<file path="src/rtl/control_module_sequencer_pkg.sv">
// Shared types and codes for the LED control-module sequencer.
package control_module_sequencer_pkg;

  typedef enum logic [1:0] {
    ST_IDLE   = 2'd0,
    ST_RUN    = 2'd1,
    ST_SAMPLE = 2'd2,
    ST_DONE   = 2'd3
  } state_t;

  localparam logic [1:0] MODE_PAUSE   = 2'b00;
  localparam logic [1:0] MODE_AUTO    = 2'b01;
  localparam logic [1:0] MODE_ONESHOT = 2'b10;
  localparam logic [1:0] MODE_MANUAL  = 2'b11;

  // Both auto modes step on the divided tick.
  function automatic logic is_auto(input logic [1:0] mode);
    return (mode == MODE_AUTO) || (mode == MODE_ONESHOT);
  endfunction

endpackage

</file>
<file path="src/rtl/control_module_sequencer_button_debounce.sv">
// Push-button conditioner: 2-flop synchroniser, consecutive-cycle debounce,
// one-cycle pulse on each accepted rising edge.
module button_debounce #(
  parameter int DEBOUNCE_CYCLES = 1_000_000,
  parameter int CNT_W           = 27
) (
  input  logic CLOCK,
  input  logic RESET,
  input  logic BTN_RAW,
  output logic BTN_LEVEL,
  output logic BTN_PULSE
);

  localparam logic [CNT_W-1:0] LP_LAST = CNT_W'(DEBOUNCE_CYCLES - 1);

  logic             r_sync0;
  logic             r_sync1;
  logic             r_level;
  logic             r_pulse;
  logic [CNT_W-1:0] r_cnt;

  // Bring the raw button into the CLOCK domain.
  always_ff @(posedge CLOCK or posedge RESET) begin
    if (RESET) begin
      r_sync0 <= 1'b0;
      r_sync1 <= 1'b0;
    end else begin
      r_sync0 <= BTN_RAW;
      r_sync1 <= r_sync0;
    end
  end

  // Flip the filtered level after DEBOUNCE_CYCLES consecutive mismatching cycles;
  // any agreeing cycle restarts the count. Pulse is raised with the rising flip.
  always_ff @(posedge CLOCK or posedge RESET) begin
    if (RESET) begin
      r_level <= 1'b0;
      r_pulse <= 1'b0;
      r_cnt   <= '0;
    end else begin
      r_pulse <= 1'b0;
      if (r_sync1 != r_level) begin
        if (r_cnt == LP_LAST) begin
          r_level <= r_sync1;
          r_pulse <= r_sync1;
          r_cnt   <= '0;
        end else begin
          r_cnt <= r_cnt + 1'b1;
        end
      end else begin
        r_cnt <= '0;
      end
    end
  end

  assign BTN_LEVEL = r_level;
  assign BTN_PULSE = r_pulse;

endmodule

</file>
<file path="src/rtl/control_module_sequencer.sv">
// Steps the A/B inputs of the LED control module through codes 00..11, either on a
// divided tick or per debounced button press, and latches the returned LEDs.
module control_module_sequencer
  import control_module_sequencer_pkg::*;
#(
  parameter int TICK_DIV        = 100_000_000,
  parameter int DEBOUNCE_CYCLES = 1_000_000,
  parameter int CNT_W           = 27
) (
  input  logic       CLOCK,
  input  logic       RESET,
  input  logic       BTN_START,
  input  logic       BTN_STEP,
  input  logic [1:0] MODE,
  input  logic [2:0] LED_IN,
  output logic       A,
  output logic       B,
  output logic [1:0] PHASE,
  output logic [2:0] LED_LATCH,
  output logic       BUSY,
  output logic       SWEEP_DONE
);

  localparam logic [CNT_W-1:0] LP_TICK_LAST = CNT_W'(TICK_DIV - 1);

  state_t           r_state;
  logic [1:0]       r_phase;
  logic [2:0]       r_led_latch;
  logic             r_busy;
  logic             r_sweep_done;
  logic [CNT_W-1:0] r_tick_cnt;

  logic w_start_p;
  logic w_step_p;
  // Only the edges drive the sequencer; the filtered levels are not needed here.
  logic w_start_level_unused;
  logic w_step_level_unused;
  logic w_auto;
  logic w_tick;
  logic w_advance;

  button_debounce #(.DEBOUNCE_CYCLES(DEBOUNCE_CYCLES), .CNT_W(CNT_W)) u_start_db (
    .CLOCK     (CLOCK),
    .RESET     (RESET),
    .BTN_RAW   (BTN_START),
    .BTN_LEVEL (w_start_level_unused),
    .BTN_PULSE (w_start_p)
  );

  button_debounce #(.DEBOUNCE_CYCLES(DEBOUNCE_CYCLES), .CNT_W(CNT_W)) u_step_db (
    .CLOCK     (CLOCK),
    .RESET     (RESET),
    .BTN_RAW   (BTN_STEP),
    .BTN_LEVEL (w_step_level_unused),
    .BTN_PULSE (w_step_p)
  );

  assign w_auto    = is_auto(MODE);
  assign w_tick    = (r_tick_cnt == LP_TICK_LAST);
  // Manual steps count only in RUN; the SAMPLE branch never looks at w_advance.
  assign w_advance = (w_auto && w_tick) || ((MODE == MODE_MANUAL) && w_step_p);

  // Sequencer FSM with its tick counter and all registered outputs.
  always_ff @(posedge CLOCK or posedge RESET) begin
    if (RESET) begin
      r_state      <= ST_IDLE;
      r_phase      <= 2'd0;
      r_led_latch  <= 3'd0;
      r_busy       <= 1'b0;
      r_sweep_done <= 1'b0;
      r_tick_cnt   <= '0;
    end else begin
      case (r_state)
        ST_IDLE: begin
          if (w_start_p && (MODE != MODE_PAUSE)) begin
            r_state    <= ST_SAMPLE;
            r_phase    <= 2'd0;
            r_tick_cnt <= '0;
            r_busy     <= 1'b1;
          end
        end
        ST_RUN: begin
          // MODE=00 or manual leaves the partial count untouched.
          if (w_auto) r_tick_cnt <= w_tick ? '0 : r_tick_cnt + 1'b1;
          if (w_start_p) begin
            r_state <= ST_IDLE;
            r_phase <= 2'd0;
            r_busy  <= 1'b0;
          end else if (w_advance) begin
            if ((MODE == MODE_ONESHOT) && (r_phase == 2'd3)) begin
              r_state      <= ST_DONE;
              r_phase      <= 2'd0;
              r_busy       <= 1'b0;
              r_sweep_done <= 1'b1;
            end else begin
              r_state <= ST_SAMPLE;
              r_phase <= r_phase + 2'd1;
            end
          end
        end
        ST_SAMPLE: begin
          if (w_auto) r_tick_cnt <= w_tick ? '0 : r_tick_cnt + 1'b1;
          // An abort here drops the pending latch update.
          if (w_start_p) begin
            r_state <= ST_IDLE;
            r_phase <= 2'd0;
            r_busy  <= 1'b0;
          end else begin
            r_led_latch <= LED_IN;
            r_state     <= ST_RUN;
          end
        end
        ST_DONE: begin
          if (MODE == MODE_PAUSE) begin
            r_state      <= ST_IDLE;
            r_sweep_done <= 1'b0;
          end else if (w_start_p) begin
            r_state      <= ST_SAMPLE;
            r_phase      <= 2'd0;
            r_tick_cnt   <= '0;
            r_busy       <= 1'b1;
            r_sweep_done <= 1'b0;
          end
        end
        default: r_state <= ST_IDLE;
      endcase
    end
  end

  assign A          = r_phase[1];
  assign B          = r_phase[0];
  assign PHASE      = r_phase;
  assign LED_LATCH  = r_led_latch;
  assign BUSY       = r_busy;
  assign SWEEP_DONE = r_sweep_done;

endmodule

</file>
<file path="config.mk">
export PLATFORM = ihp-sg13g2
export DESIGN_NAME = control_module_sequencer
export DESIGN_NICKNAME = d
export VERILOG_FILES = /design/src/rtl/control_module_sequencer_pkg.sv /design/src/rtl/control_module_sequencer_button_debounce.sv /design/src/rtl/control_module_sequencer.sv
export SDC_FILE = /design/constraint.sdc
export NUM_CORES = 1
export LEC_CHECK = 0
export BUFFER_PORTS_ARGS = -buffer_cell sg13g2_buf_1
export CORE_MARGIN = 20
export CORE_UTILIZATION = 40
export DETAILED_ROUTE_END_ITERATION = 8
export HOLD_SLACK_MARGIN = 0.08
export SYNTH_ARGS = -nofsm -noshare
export SYNTH_HDL_FRONTEND = slang
export SYNTH_SLANG_ARGS = --single-unit
</file>
<file path="constraint.sdc">
create_clock -name CLOCK -period 6.85 [get_ports CLOCK]
set_input_delay 1.7125 -clock CLOCK [delete_from_list [all_inputs] [get_ports CLOCK]]
set_output_delay 1.7125 -clock CLOCK [all_outputs]
set_load 0.005 [all_outputs]
</file>
Yosys cells after proc, flatten, opt, wreduce, memory -nomap -nowiden
Index checks and enable logic that the tools add are counted.
- mux-type cells: 42
- reduce and logical (&&, ||, !) cells: 19
- $add $sub $neg: 4
- bitwise gates (word level): 1
- equality and inequality tests: 23
- operators by type and width (operator ; count):
    $mux 27 ; 9
    $add 27x1->27 const B ; 3
    $pmux 27 s3 ; 1
    $eq 27x20->1 const B ; 2
    $eq 27x27->1 const B ; 1
    $mux 2 ; 11
    $mux 1 ; 17
    $pmux 2 s4 ; 2
    $eq 2x2->1 const B ; 5
    $ne 2x2->1 const B ; 5
    $ne 3x2->1 const B ; 3
    $ne 2x1->1 const B ; 3
    $reduce_and 2->1 ; 3
    $reduce_and 3->1 ; 2
    $reduce_and 6->1 ; 1
    $reduce_and 5->1 ; 1
    $eq 2x1->1 const B ; 2
    $logic_and 1x1->1 ; 4
    $logic_not 2->1 ; 2
    $pmux 1 s4 ; 1
    $reduce_and 4->1 ; 1
    $reduce_bool 2->1 ; 2
    $add 2x1->2 const B ; 1
    $logic_or 1x1->1 ; 2
    other kinds (4) ; 5
- input port bits: 9
- output and inout port bits: 9
- word-level logic and storage cells: 105
- register bits after elaboration: 98

Depth between registers and ports, before layout
Gate-level depths: netlist of the first run.
- depth in word-level cells: 7
- mapped depth: 8
- gate-level depth less buffers: 5

Hierarchy
Synthesis of the first run repeated with hierarchy kept, for this count alone.
- cells, all modules: 608
- area, all modules: 10116.9 um^2
- modules (own cells, without submodules) (module ; area each (um^2) ; instances ; seq. area each (um^2) ; cells each):
    button_debounce ; 3017.3 ; 2 ; 1518.7 ; 168
    control_module_sequencer ; 4082.2 ; 1 ; 1763.6 ; 272

Worst setup path after synthesis of the first run
No wires, ideal clock.
- kind: input-to-reg
- start: input port MODE[1]
- end: register r_phase[0], in the netlist PHASE[0]
- stages on the path: 6
- data arrival time: 2.482 ns
- data required time: 6.731 ns
- library setup time: 0.119 ns
- buffers on the path: 1
- path slack: 4.250 ns
- path through: buf_2 xnor2_1 a21oi_1 nand4_1 and2_1 mux2_1
- cells in the longest elaborated chain, start to end: 6
- elaborated cells between the ends (all ways): 19
- those cells by class: 6 x eq/ne; 4 x mux; 9 x reduce/logical
- RTL lines (item ; RTL line ; RTL):
    from (decl) ; control_module_sequencer.sv:14 ; input logic [1:0] MODE,
    $eq 2x2->1 / $eq 2x1->1 (equally long branches) ; control_module_sequencer_pkg.sv:18, control_module_sequencer.sv:90 ;
    $logic_and 1x1->1 / $logic_or 1x1->1 (equally long branches) ; control_module_sequencer.sv:90, control_module_sequencer_pkg.sv:18 ;
    $mux 2 / $logic_and 1x1->1 (equally long branches) ; control_module_sequencer.sv:90, control_module_sequencer.sv:61 ;
    $mux 2 / $logic_or 1x1->1 (equally long branches) ; control_module_sequencer.sv:89, control_module_sequencer.sv:61 ;
    $mux 2 / $ne 3x2->1 (equally long branches) ; n/a ;
    $pmux 2 s4 / $reduce_and 3->1 (equally long branches) ; n/a ;
    to (signal assigned) ; control_module_sequencer.sv:97 ; r_phase <= r_phase + 2'd1;
    to (decl) ; control_module_sequencer.sv:27 ; logic [1:0] r_phase;
Several ways; a longest one is shown, not always the timed one. The select of a mux whose other input is x is not followed.
A chain may end at the register's enable or synchronous reset.

Final worst setup path of the first run
- start: input port MODE[1]
- end: register r_tick_cnt[14]
- cells in the longest elaborated chain, start to end: 4
- elaborated cells between the ends (all ways): 10
- those cells by class: 5 x eq/ne; 5 x reduce/logical
- RTL lines (item ; RTL line ; RTL):
    $eq 2x1->1 (tied with other cells) ; control_module_sequencer_pkg.sv:18 ; return (mode == MODE_AUTO) || (mode == MODE_ONESHOT);
    $logic_or 1x1->1 / $logic_and 1x1->1 (equally long branches) ; control_module_sequencer_pkg.sv:18, control_module_sequencer.sv:75 ;
    $ne 2x1->1 (no source line) / $ne 2x2->1 (equally long branches) ; n/a ;
    $reduce_and 4->1 (no source line) (*) ; n/a ;
    to (signal assigned) ; control_module_sequencer.sv:84 ; if (w_auto) r_tick_cnt <= w_tick ? '0 : r_tick_cnt + 1'b1;
    to (signal assigned) ; control_module_sequencer.sv:102 ; if (w_auto) r_tick_cnt <= w_tick ? '0 : r_tick_cnt + 1'b1;
    to (decl) ; control_module_sequencer.sv:31 ; logic [CNT_W-1:0] r_tick_cnt;
Every way passes the cells marked *; elsewhere a longest branch is shown, timed or not.

==> results.json, run 1 <==
{
  "stdcell_area_um2": 10300,
  "clock_path_buffers": 2,
  "final_util_pct": 44.2,
  "die_area_um2": 37800,
  "vdd_drop_max_uv": 1760,
  "place_area_um2": 9460,
  "yosysSeqAreaShare_pct": 50.3,
  "clk_pin_slew_ns": 0.03,
  "slowest_delay_ns": 0.29,
  "fillers": 1357,
  "first_pass_iters": 4,
  "first_global_vias": 4025,
  "finalCritPeriodShare_pct": 40.0,
  "gr-total-overflow": 0,
  "ys.flop_type": "dfrbpq_1",
  "cpMostUsedCell": "buf_1",
  "fin_cells": 606,
  "power.total_mw": 1.49,
  "setup_violations": 0,
  "power.internal_mw": 1.23,
  "syn_area_um2": 9540,
  "die_y_um": 194,
  "power_frac_comb_pct": 6.3,
  "min_period_ns": 2.74,
  "cts_tree": "done",
  "drcViolationCount": 0,
  "ios": 18,
  "coreArea_um2": 23300,
  "pre_cts_slack_ns": 3.85,
  "cts_buffers": 17,
  "tightest_slew_ns": 0.439,
  "violations": "fanout limit",
  "rrSetupSlack_ns": 5.18,
  "mostFrequentLayoutCells": "dfrbpq_1, nor2_1, nand3_1, buf_1, nand4_1",
  "place_inst": 575,
  "path_class": "primary input to flop",
  "fin_tns_setup_ns": 0,
  "grt_max_degree": 17,
  "viasPerCell": 6.50,
  "hold_slack_ns": 0.194,
  "via_count": 3942,
  "layout_commonest_cell": "dfrbpq_1",
  "switchingPower_mw": 0.260,
  "end_kind": "flop",
  "rsz0062_at_grt": "false",
  "track_usage_pct": 5.13,
  "drive_gt1_share_pct": 4.13,
  "initial_utilization_pct": 40.9,
  "min_path_type": "flop to flop",
  "grt_pass1_wl_mm": 23.5,
  "cts_resized": 0,
  "synth.distinct_cells": 31,
  "dp_hpwl_mm": 10.1,
  "cts_setup_buffers": 0,
  "finalMaxSlewViolations": 0,
  "finalHoldViolCount": 0,
  "p_clk_share_pct": 35.5,
  "required_ns": 7.02,
  "arrival_ns": 2.91,
  "synth.ff_latch_count": 98,
  "slowest_stage": "nor2_1",
  "clock_latency_ns": 0.30,
  "synth_area_leader_cell": "dfrbpq_1",
  "synth_top_area_share_pct": 50.3,
  "p_leak_nw": 867,
  "die_x_um": 194,
  "cts_hold_buf": 0,
  "post_drt_wl_per_cell_um": 23.0,
  "num_antenna_cells": 0,
  "syn2layout_area_growth_pct": 7.88,
  "sequentialPowerShare_pct": 58.2,
  "drt.antenna.violating_nets": 0,
  "synthTopCellsByArea": "dfrbpq_1, nor2_1, xor2_1",
  "fmax_mhz": 365,
  "p_per_area_nw_per_um2": 145,
  "drt_iter0_markers": 179,
  "path_cells": "buf_1 -> xnor2_1 -> nor2_1 -> buf_1 -> buf_1 -> nand3b_1 -> a22oi_1",
  "cts-root-buf": "buf_8",
  "rows": 40,
  "io_buffers": 17,
  "synth_warnings": 1,
  "status": "finished, violations left",
  "drv_cap": 0,
  "gp_congestion": 0.495,
  "syn_avg_cell_area_um2": 16.7,
  "worstPathMaxFanout": 8,
  "drt_wl_total_mm": 13.9,
  "timing.clock.skew_ns": 0.00356,
  "setup_ws_ns": 4.11,
  "finalNetCount": 603,
  "clock_sinks": 98,
  "synthCells": 571,
  "slew-limit-headroom_pct": 82.5,
  "antenna_found_initial": 0,
  "p_sw_share_pct": 17.4,
  "startpoint_type": "primary input",
  "taps": 0,
  "drv_fanout": 1,
  "synth_fp_nets": 580,
  "ctsHtreeMaxLevel": 4
}
==> routing by layer <==
layer / up-vias / track usage [%] / routed length [µm]
Metal5: - / 0 / 0
Metal4: 0 / 0 / 168
Metal3: 52 / 8.01 / 6170
Metal2: 1806 / 13.1 / 7590
Metal1: 2084 / - / -
==> cells in the mapped netlist, types with 4 or more instances <==
cell type   n
dfrbpq_1   98
nor2_1     78
nand3_1    47
nand4_1    35
nand2_1    34
xor2_1     32
xnor2_1    27
buf_2      22
o21ai_1    22
inv_1      17
a21oi_1    16
buf_1      16
and2_1     15
nor2b_1    14
nand2b_1   13
nor4_1     13
mux2_1      9
nor3_1      9
a22oi_1     8
or2_1       8
and4_1      7
and3_1      5
nor4_2      5
nand3b_1    4
or3_1       4
==> power by group through the flow <==
| stage | logic, mW | registers, mW | clock network, mW |
|---|---|---|---|
| 2_1_floorplan | 0.0841 | 0.866 | 0 |
| 3_3_place_gp | 0.0908 | 0.875 | 0 |
| 3_5_place_dp | 0.0934 | 0.876 | 0 |
| 4_1_cts | 0.0942 | 0.869 | 0.537 |
| 5_1_grt | 0.105 | 0.873 | 0.559 |
| 6_report | 0.0945 | 0.869 | 0.529 |
==> sequential cells by signal (all words and copies together), names as in the netlist, 2 cells and up <==
register and count:
PHASE 2, LED_LATCH 3, u_start_db.r_cnt 27, r_state 2
r_tick_cnt 27, u_step_db.r_cnt 27
==> critical path, delay by kind of cell <==
| kind | cells | cell delay [ns] |
|---|---|---|
| buffers and inverters | 3 | 0.53 |
| AOI/OAI and AO/OA | 1 | 0.09 |
| xor gates and xnor gates | 1 | 0.18 |
| and+or+nand+nor | 2 | 0.40 |
==> kinds of logic after synthesis <==
logic type | synth area share [%]
compound gates | 4.92
mux | 1.71
flops | 50.3
simple gates | 28.7
buf+inv | 5.33
xor+xnor | 8.98
==> worst paths after layout <==
path	from	endpoint	cells after the start
max	MODE[1]	r_tick_cnt[14]$_DFFE_PP0P_	7
min	u_start_db.r_sync0$_DFF_PP0_	u_start_db.r_sync1$_DFF_PP0_	0
max reg2reg	r_tick_cnt[4]$_DFFE_PP0P_	r_tick_cnt[26]$_DFFE_PP0P_	7
min reg2reg	u_start_db.r_sync0$_DFF_PP0_	u_start_db.r_sync1$_DFF_PP0_	0
max in group asynchronous	RESET	r_tick_cnt[11]$_DFFE_PP0P_	6
min in group asynchronous	RESET	u_start_db.r_cnt[16]$_DFF_PP0_	2
==> area by class of cell <==
| class | instances | area, µm² | share of cell area, % |
|---|---|---|---|
| Timing Repair Buffer | 47 | 341 | 3.32 |
| Sequential cell | 98 | 4800 | 46.7 |
| Clock inverter | 14 | 76.2 | 0.741 |
| Multi-Input combinational cell | 413 | 4230 | 41.1 |
| Inverter | 17 | 92.5 | 0.899 |
| Clock buffer | 17 | 749 | 7.28 |
Note: power is estimated with default switching activity, not from simulation.
==> inputs of run 2 (changes only) <==
==> constraint.sdc (replaced) <==
create_clock -name CLOCK -period 2.6 [get_ports CLOCK]
set_input_delay 0.65 -clock CLOCK [delete_from_list [all_inputs] [get_ports CLOCK]]
set_output_delay 0.65 -clock CLOCK [all_outputs]
set_load 0.005 [all_outputs]
==> results.json, run 2 (synthesized netlist as in run 1, its figures left out) <==
{
  "startpoint_type": "flop",
  "setup_violations": 0,
  "p_leak_nw": 857,
  "drcViolationCount": 0,
  "min_period_ns": 1.71,
  "die_y_um": 194,
  "num_antenna_cells": 0,
  "coreArea_um2": 23300,
  "rsz0062_at_grt": "false",
  "power.total_mw": 3.94,
  "p_per_area_nw_per_um2": 382,
  "drv_cap": 0,
  "grt_max_degree": 17,
  "power_frac_comb_pct": 6.4,
  "initial_utilization_pct": 40.9,
  "finalHoldViolCount": 0,
  "gr-total-overflow": 0,
  "cts_buffers": 17,
  "ctsHtreeMaxLevel": 4,
  "place_area_um2": 9470,
  "post_drt_wl_per_cell_um": 23.6,
  "status": "finished, violations left",
  "slowest_delay_ns": 0.37,
  "place_inst": 576,
  "io_buffers": 17,
  "clock_latency_ns": 0.30,
  "first_global_vias": 4085,
  "grt_busiest_layer": "Metal2",
  "cts-root-buf": "buf_8",
  "p_sw_share_pct": 17.5,
  "syn2layout_area_growth_pct": 7.97,
  "fin_cells": 607,
  "antenna_found_initial": 0,
  "use_metal2_pct": 13.5,
  "rrSetupSlack_ns": 0.89,
  "cp_top_family": "simple AND/OR/NAND/NOR gates",
  "fmax_mhz": 586,
  "tightest_slew_ns": 0.406,
  "min_path_type": "flop to flop",
  "slew-limit-headroom_pct": 83.8,
  "cts_tree": "done",
  "layout_commonest_cell": "dfrbpq_1",
  "violations": "fanout limit",
  "clock_path_buffers": 2,
  "via_count": 3980,
  "drt.antenna.violating_nets": 0,
  "die_area_um2": 37800,
  "grt_pass1_wl_mm": 24.1,
  "drv_fanout": 1,
  "path_cells": "nand4_1 -> nor4_2 -> nand3_1 -> buf_1 -> buf_1 -> nand4_1 -> nand3_1",
  "drt_iter0_markers": 179,
  "finalCritPeriodShare_pct": 65.6,
  "timing.clock.skew_ns": 0.00616,
  "path_class": "flop to flop",
  "taps": 0,
  "grt_use_metal4_pct": 0.0117,
  "dp_hpwl_mm": 10.4,
  "finalNetCount": 604,
  "sequentialPowerShare_pct": 58.2,
  "track_usage_pct": 5.21,
  "grtUsagemetal3_pct": 7.99,
  "first_pass_iters": 4,
  "top_regs": "r_tick_cnt x27, u_start_db.r_cnt x27, u_step_db.r_cnt x27",
  "slowest_stage": "nand4_1",
  "mostFrequentLayoutCells": "dfrbpq_1, nor2_1, nand3_1, buf_1, nand4_1",
  "clock_sinks": 98,
  "p_clk_share_pct": 35.4,
  "required_ns": 2.77,
  "critPathBufInv": 2,
  "gp_congestion": 0.494,
  "hold_slack_ns": 0.193,
  "power.internal_mw": 3.25,
  "cts_resized": 0,
  "fin_tns_setup_ns": 0,
  "switchingPower_mw": 0.690,
  "arrival_ns": 1.87,
  "stdcell_area_um2": 10300,
  "drt_wl_total_mm": 14.3,
  "finalMaxSlewViolations": 0,
  "clk_pin_slew_ns": 0.03,
  "viasPerCell": 6.56,
  "worstPathMaxFanout": 8,
  "cts_hold_buf": 0,
  "rows": 40,
  "ios": 18,
  "end_kind": "flop",
  "drive_gt1_share_pct": 4.28,
  "vdd_drop_max_uv": 11800,
  "die_x_um": 194,
  "cts_setup_buffers": 0
}
run 2: changes by cell type in the layout (fill, tap and decap cells not counted):
| cell | delta |
|---|---|
| buf_2 | +1 |
run 2: metal layers:
layer	vias up	wire length [µm]
Metal1	2088	-
Metal4	0	435
Metal5	-	0
Metal3	90	6010
Metal2	1802	7850
run 2: power by group through the flow:
stage          registers, mW  clock network (mW)  logic, mW
4_1_cts                 2.29                1.41      0.253
3_5_place_dp            2.31                   0      0.249
3_3_place_gp            2.30                   0      0.240
6_report                2.29                1.39      0.253
5_1_grt                 2.30                1.47      0.284
2_1_floorplan           2.28                   0      0.222
run 2: layout make-up:
type	instances	area [µm²]
clock buffer	17	749
sequential	98	4800
clock inverter	14	76.2
multi-input combinational	413	4230
fill	1409	13000
timing repair buffer	48	350
inverter	17	92.5
run 2: through the flow:
stage	util, %	worst slack, ns
after floorplan	-	0.0538
after global placement	40.7	0.710
after detailed placement	40.7	0.659
after CTS	44.2	0.878
after global routing	44.2	0.717
final	44.2	0.893
run 2: final timing paths:
path,cells after the start,from,to
setup / recovery,7,r_tick_cnt[2]$_DFFE_PP0P_,r_tick_cnt[15]$_DFFE_PP0P_
hold / removal,0,u_step_db.r_sync0$_DFF_PP0_,u_step_db.r_sync1$_DFF_PP0_
setup reg to reg,7,r_tick_cnt[2]$_DFFE_PP0P_,r_tick_cnt[15]$_DFFE_PP0P_
hold reg to reg,0,u_step_db.r_sync0$_DFF_PP0_,u_step_db.r_sync1$_DFF_PP0_
max in group asynchronous,5,RESET,r_tick_cnt[10]$_DFFE_PP0P_
min in group asynchronous,2,RESET,u_start_db.r_cnt[21]$_DFF_PP0_
==> inputs of run 3 (changes only) <==
--- a/config.mk
+++ b/config.mk
@@ -5,6 +5,7 @@
 export SDC_FILE = /design/constraint.sdc
 export NUM_CORES = 1
 export LEC_CHECK = 0
+export ABC_AREA = 1
 export BUFFER_PORTS_ARGS = -buffer_cell sg13g2_buf_1
 export CORE_MARGIN = 20
 export CORE_UTILIZATION = 40
==> constraint.sdc (replaced) <==
create_clock -name CLOCK -period 1.52 [get_ports CLOCK]
set_input_delay 0.38 -clock CLOCK [delete_from_list [all_inputs] [get_ports CLOCK]]
set_output_delay 0.38 -clock CLOCK [all_outputs]
set_load 0.005 [all_outputs]
==> results.json, run 3 <==
{
  "mostFrequentLayoutCells": "buf_1, dfrbpq_1, inv_1",
  "synth_fp_nets": 566,
  "worstPathMaxFanout": 4,
  "startpoint_type": "flop",
  "required_ns": 1.70,
  "dp_hpwl_mm": 10.3,
  "taps": 0,
  "cts_tree": "done",
  "layout_commonest_cell": "buf_1",
  "rsz0062_at_grt": "true",
  "ios": 18,
  "synth.most_common_cell": "dfrbpq_1",
  "drv_cap": 0,
  "r2r-start": "r_tick_cnt[1]$_DFFE_PP0P_",
  "num_antenna_cells": 0,
  "post_drt_wl_per_cell_um": 20.5,
  "hp-start": "BTN_START",
  "grt_max_degree": 17,
  "antenna_found_initial": 0,
  "drt_iter0_markers": 248,
  "vdd_drop_max_uv": 19300,
  "fin_cells": 790,
  "io_buffers": 17,
  "synth.distinct_cells": 25,
  "pre_cts_slack_ns": -0.167,
  "die_x_um": 186,
  "synthCells": 557,
  "final_util_pct": 54.4,
  "setup_ws_ns": -0.248,
  "p_leak_nw": 664,
  "clock_path_buffers": 2,
  "holdPathStages": 1,
  "worstHoldEndpoint": "u_start_db.r_sync0$_DFF_PP0_",
  "reg2regPathDepth": 14,
  "power.total_mw": 7.47,
  "first_global_vias": 4550,
  "grt_pass1_wl_mm": 26.6,
  "drt_wl_total_mm": 16.2,
  "stdcell_area_um2": 11400,
  "violations": "fanout limit, setup timing",
  "syn_avg_cell_area_um2": 15.4,
  "reg2reg_to": "r_tick_cnt[23]$_DFFE_PP0P_",
  "cts-root-buf": "buf_8",
  "initial_utilization_pct": 40.9,
  "synth_area_leader_cell": "dfrbpq_1",
  "drive_gt1_share_pct": 21.6,
  "die_y_um": 186,
  "p_per_area_nw_per_um2": 654,
  "fmax_mhz": 565,
  "finalNetCount": 787,
  "cts_buffers": 17,
  "slew-limit-headroom_pct": 87.8,
  "setup_violations": 41,
  "coreArea_um2": 21000,
  "min_path_type": "primary input to flop",
  "path_class": "flop to flop",
  "timing.clock.skew_ns": 0.00918,
  "clk_pin_slew_ns": 0.03,
  "gp_congestion": 0.460,
  "tightest_slew_ns": 0.306,
  "synth_top_area_share_pct": 56.0,
  "viasPerCell": 5.63,
  "first_pass_iters": 5,
  "ys_top_cells_by_count": "dfrbpq_1, inv_1, nor2_1",
  "drt.antenna.violating_nets": 0,
  "top_regs": "r_tick_cnt x27, u_start_db.r_cnt x27, u_step_db.r_cnt x27",
  "end_kind": "flop",
  "drcViolationCount": 0,
  "die_area_um2": 34800,
  "finalMaxSlewViolations": 0,
  "gr-total-overflow": 0,
  "yosysSeqAreaShare_pct": 56.0,
  "place_area_um2": 9480,
  "ys.flop_type": "dfrbpq_1",
  "min_period_ns": 1.77,
  "rrSetupSlack_ns": -0.25,
  "clock_latency_ns": 0.30,
  "syn_area_um2": 8580,
  "syn2layout_area_growth_pct": 33.0,
  "status": "finished, violations left",
  "track_usage_pct": 6.57,
  "rows": 38,
  "synthTopCellsByArea": "dfrbpq_1, nor2_1, inv_1",
  "clock_sinks": 98,
  "ctsHtreeMaxLevel": 4,
  "finalHoldViolCount": 0,
  "via_count": 4449,
  "synth.ff_latch_count": 98,
  "arrival_ns": 1.95,
  "finalCritPeriodShare_pct": 116,
  "place_inst": 669,
  "drv_fanout": 1,
  "synth_warnings": 1
}
[run 3: where the power goes]
part | internal, mW | total, mW | switching [mW]
Combinational | 0.404 | 1.01 | 0.608
Clock | 1.60 | 2.40 | 0.799
Sequential | 3.92 | 4.05 | 0.127
Total | 5.93 | 7.47 | 1.53
[run 3: metrics by stage]
stage	hold slack, ns	setup TNS [ns]
detailed placement	0.184	-2.59
global route	0.139	-12.68
floorplan	0.184	-1.99
global placement	0.184	-1.25
finish	0.161	-6.45
CTS	0.141	-2.93
[run 3: cell families (layout without fill, tap and decap cells)]
family | after synthesis | in the layout | synth area share, %
flip-flops | 98 | 98 | 56.0
XOR/XNOR | 7 | 7 | 1.18
AO/OA/AOI/OAI | 51 | 51 | 5.50
multiplexers | 3 | 3 | 0.634
buffers and inverters | 103 | 336 | 6.77
AND/OR/NAND/NOR | 295 | 295 | 30.0
[run 3: final cells by class]
class	instances	area, µm²
fillers	1153	9550
flip-flops and latches	98	4810
multi-input cells	356	3530
repair buffers	211	1660
clock buffers	17	749
inverters	94	575
clock inverters	14	76.2
[run 3: critical path, stage by stage (launching register included)]
cell and delay (ns):
dfrbpq_2 0.19, nand2_2 0.07, nor3_2 0.11, nand4_1 0.17, nor3_2 0.15, nand4_1 0.12, buf_2 0.12, nor3_2 0.09
nand4_1 0.11, buf_4 0.12, inv_4 0.03, nand3_1 0.15, nor2_2 0.11, nand2_2 0.06, a21oi_2 0.05
[run 3: per-layer routing]
metal | vias to the layer above | global-route usage, % | routed length [µm]
Metal5 | - | 0 | 2
Metal4 | 2 | 0.471 | 743
Metal3 | 110 | 9.33 | 6110
Metal2 | 1986 | 17.5 | 9360
Metal1 | 2351 | - | -
[run 3: worst max path at each step]
stage                                     end                     startpoint  cells after the start  slack [ns]
6_report           r_tick_cnt[23]$_DFFE_PP0P_      r_tick_cnt[1]$_DFFE_PP0P_                     14       -0.25
5_1_grt            r_tick_cnt[22]$_DFFE_PP0P_      r_tick_cnt[1]$_DFFE_PP0P_                     14       -0.40
4_1_cts         u_step_db.r_cnt[26]$_DFF_PP0_   u_step_db.r_cnt[1]$_DFF_PP0_                     14       -0.16
3_5_place_dp    u_step_db.r_cnt[26]$_DFF_PP0_   u_step_db.r_cnt[1]$_DFF_PP0_                     15       -0.17
3_3_place_gp   u_start_db.r_cnt[26]$_DFF_PP0_  u_start_db.r_cnt[1]$_DFF_PP0_                     15       -0.12
2_1_floorplan  u_start_db.r_cnt[26]$_DFF_PP0_  u_start_db.r_cnt[1]$_DFF_PP0_                     14       -0.17
[run 3: timing repair]
action | CTS | global route
gates resized for setup | 38 | 75
pin swaps | 17 | 28
endpoints found under the setup margin | 29 | 57
setup buffers | 114 | 34
gates cloned | 0 | 0
hold buffers | 0 | 0
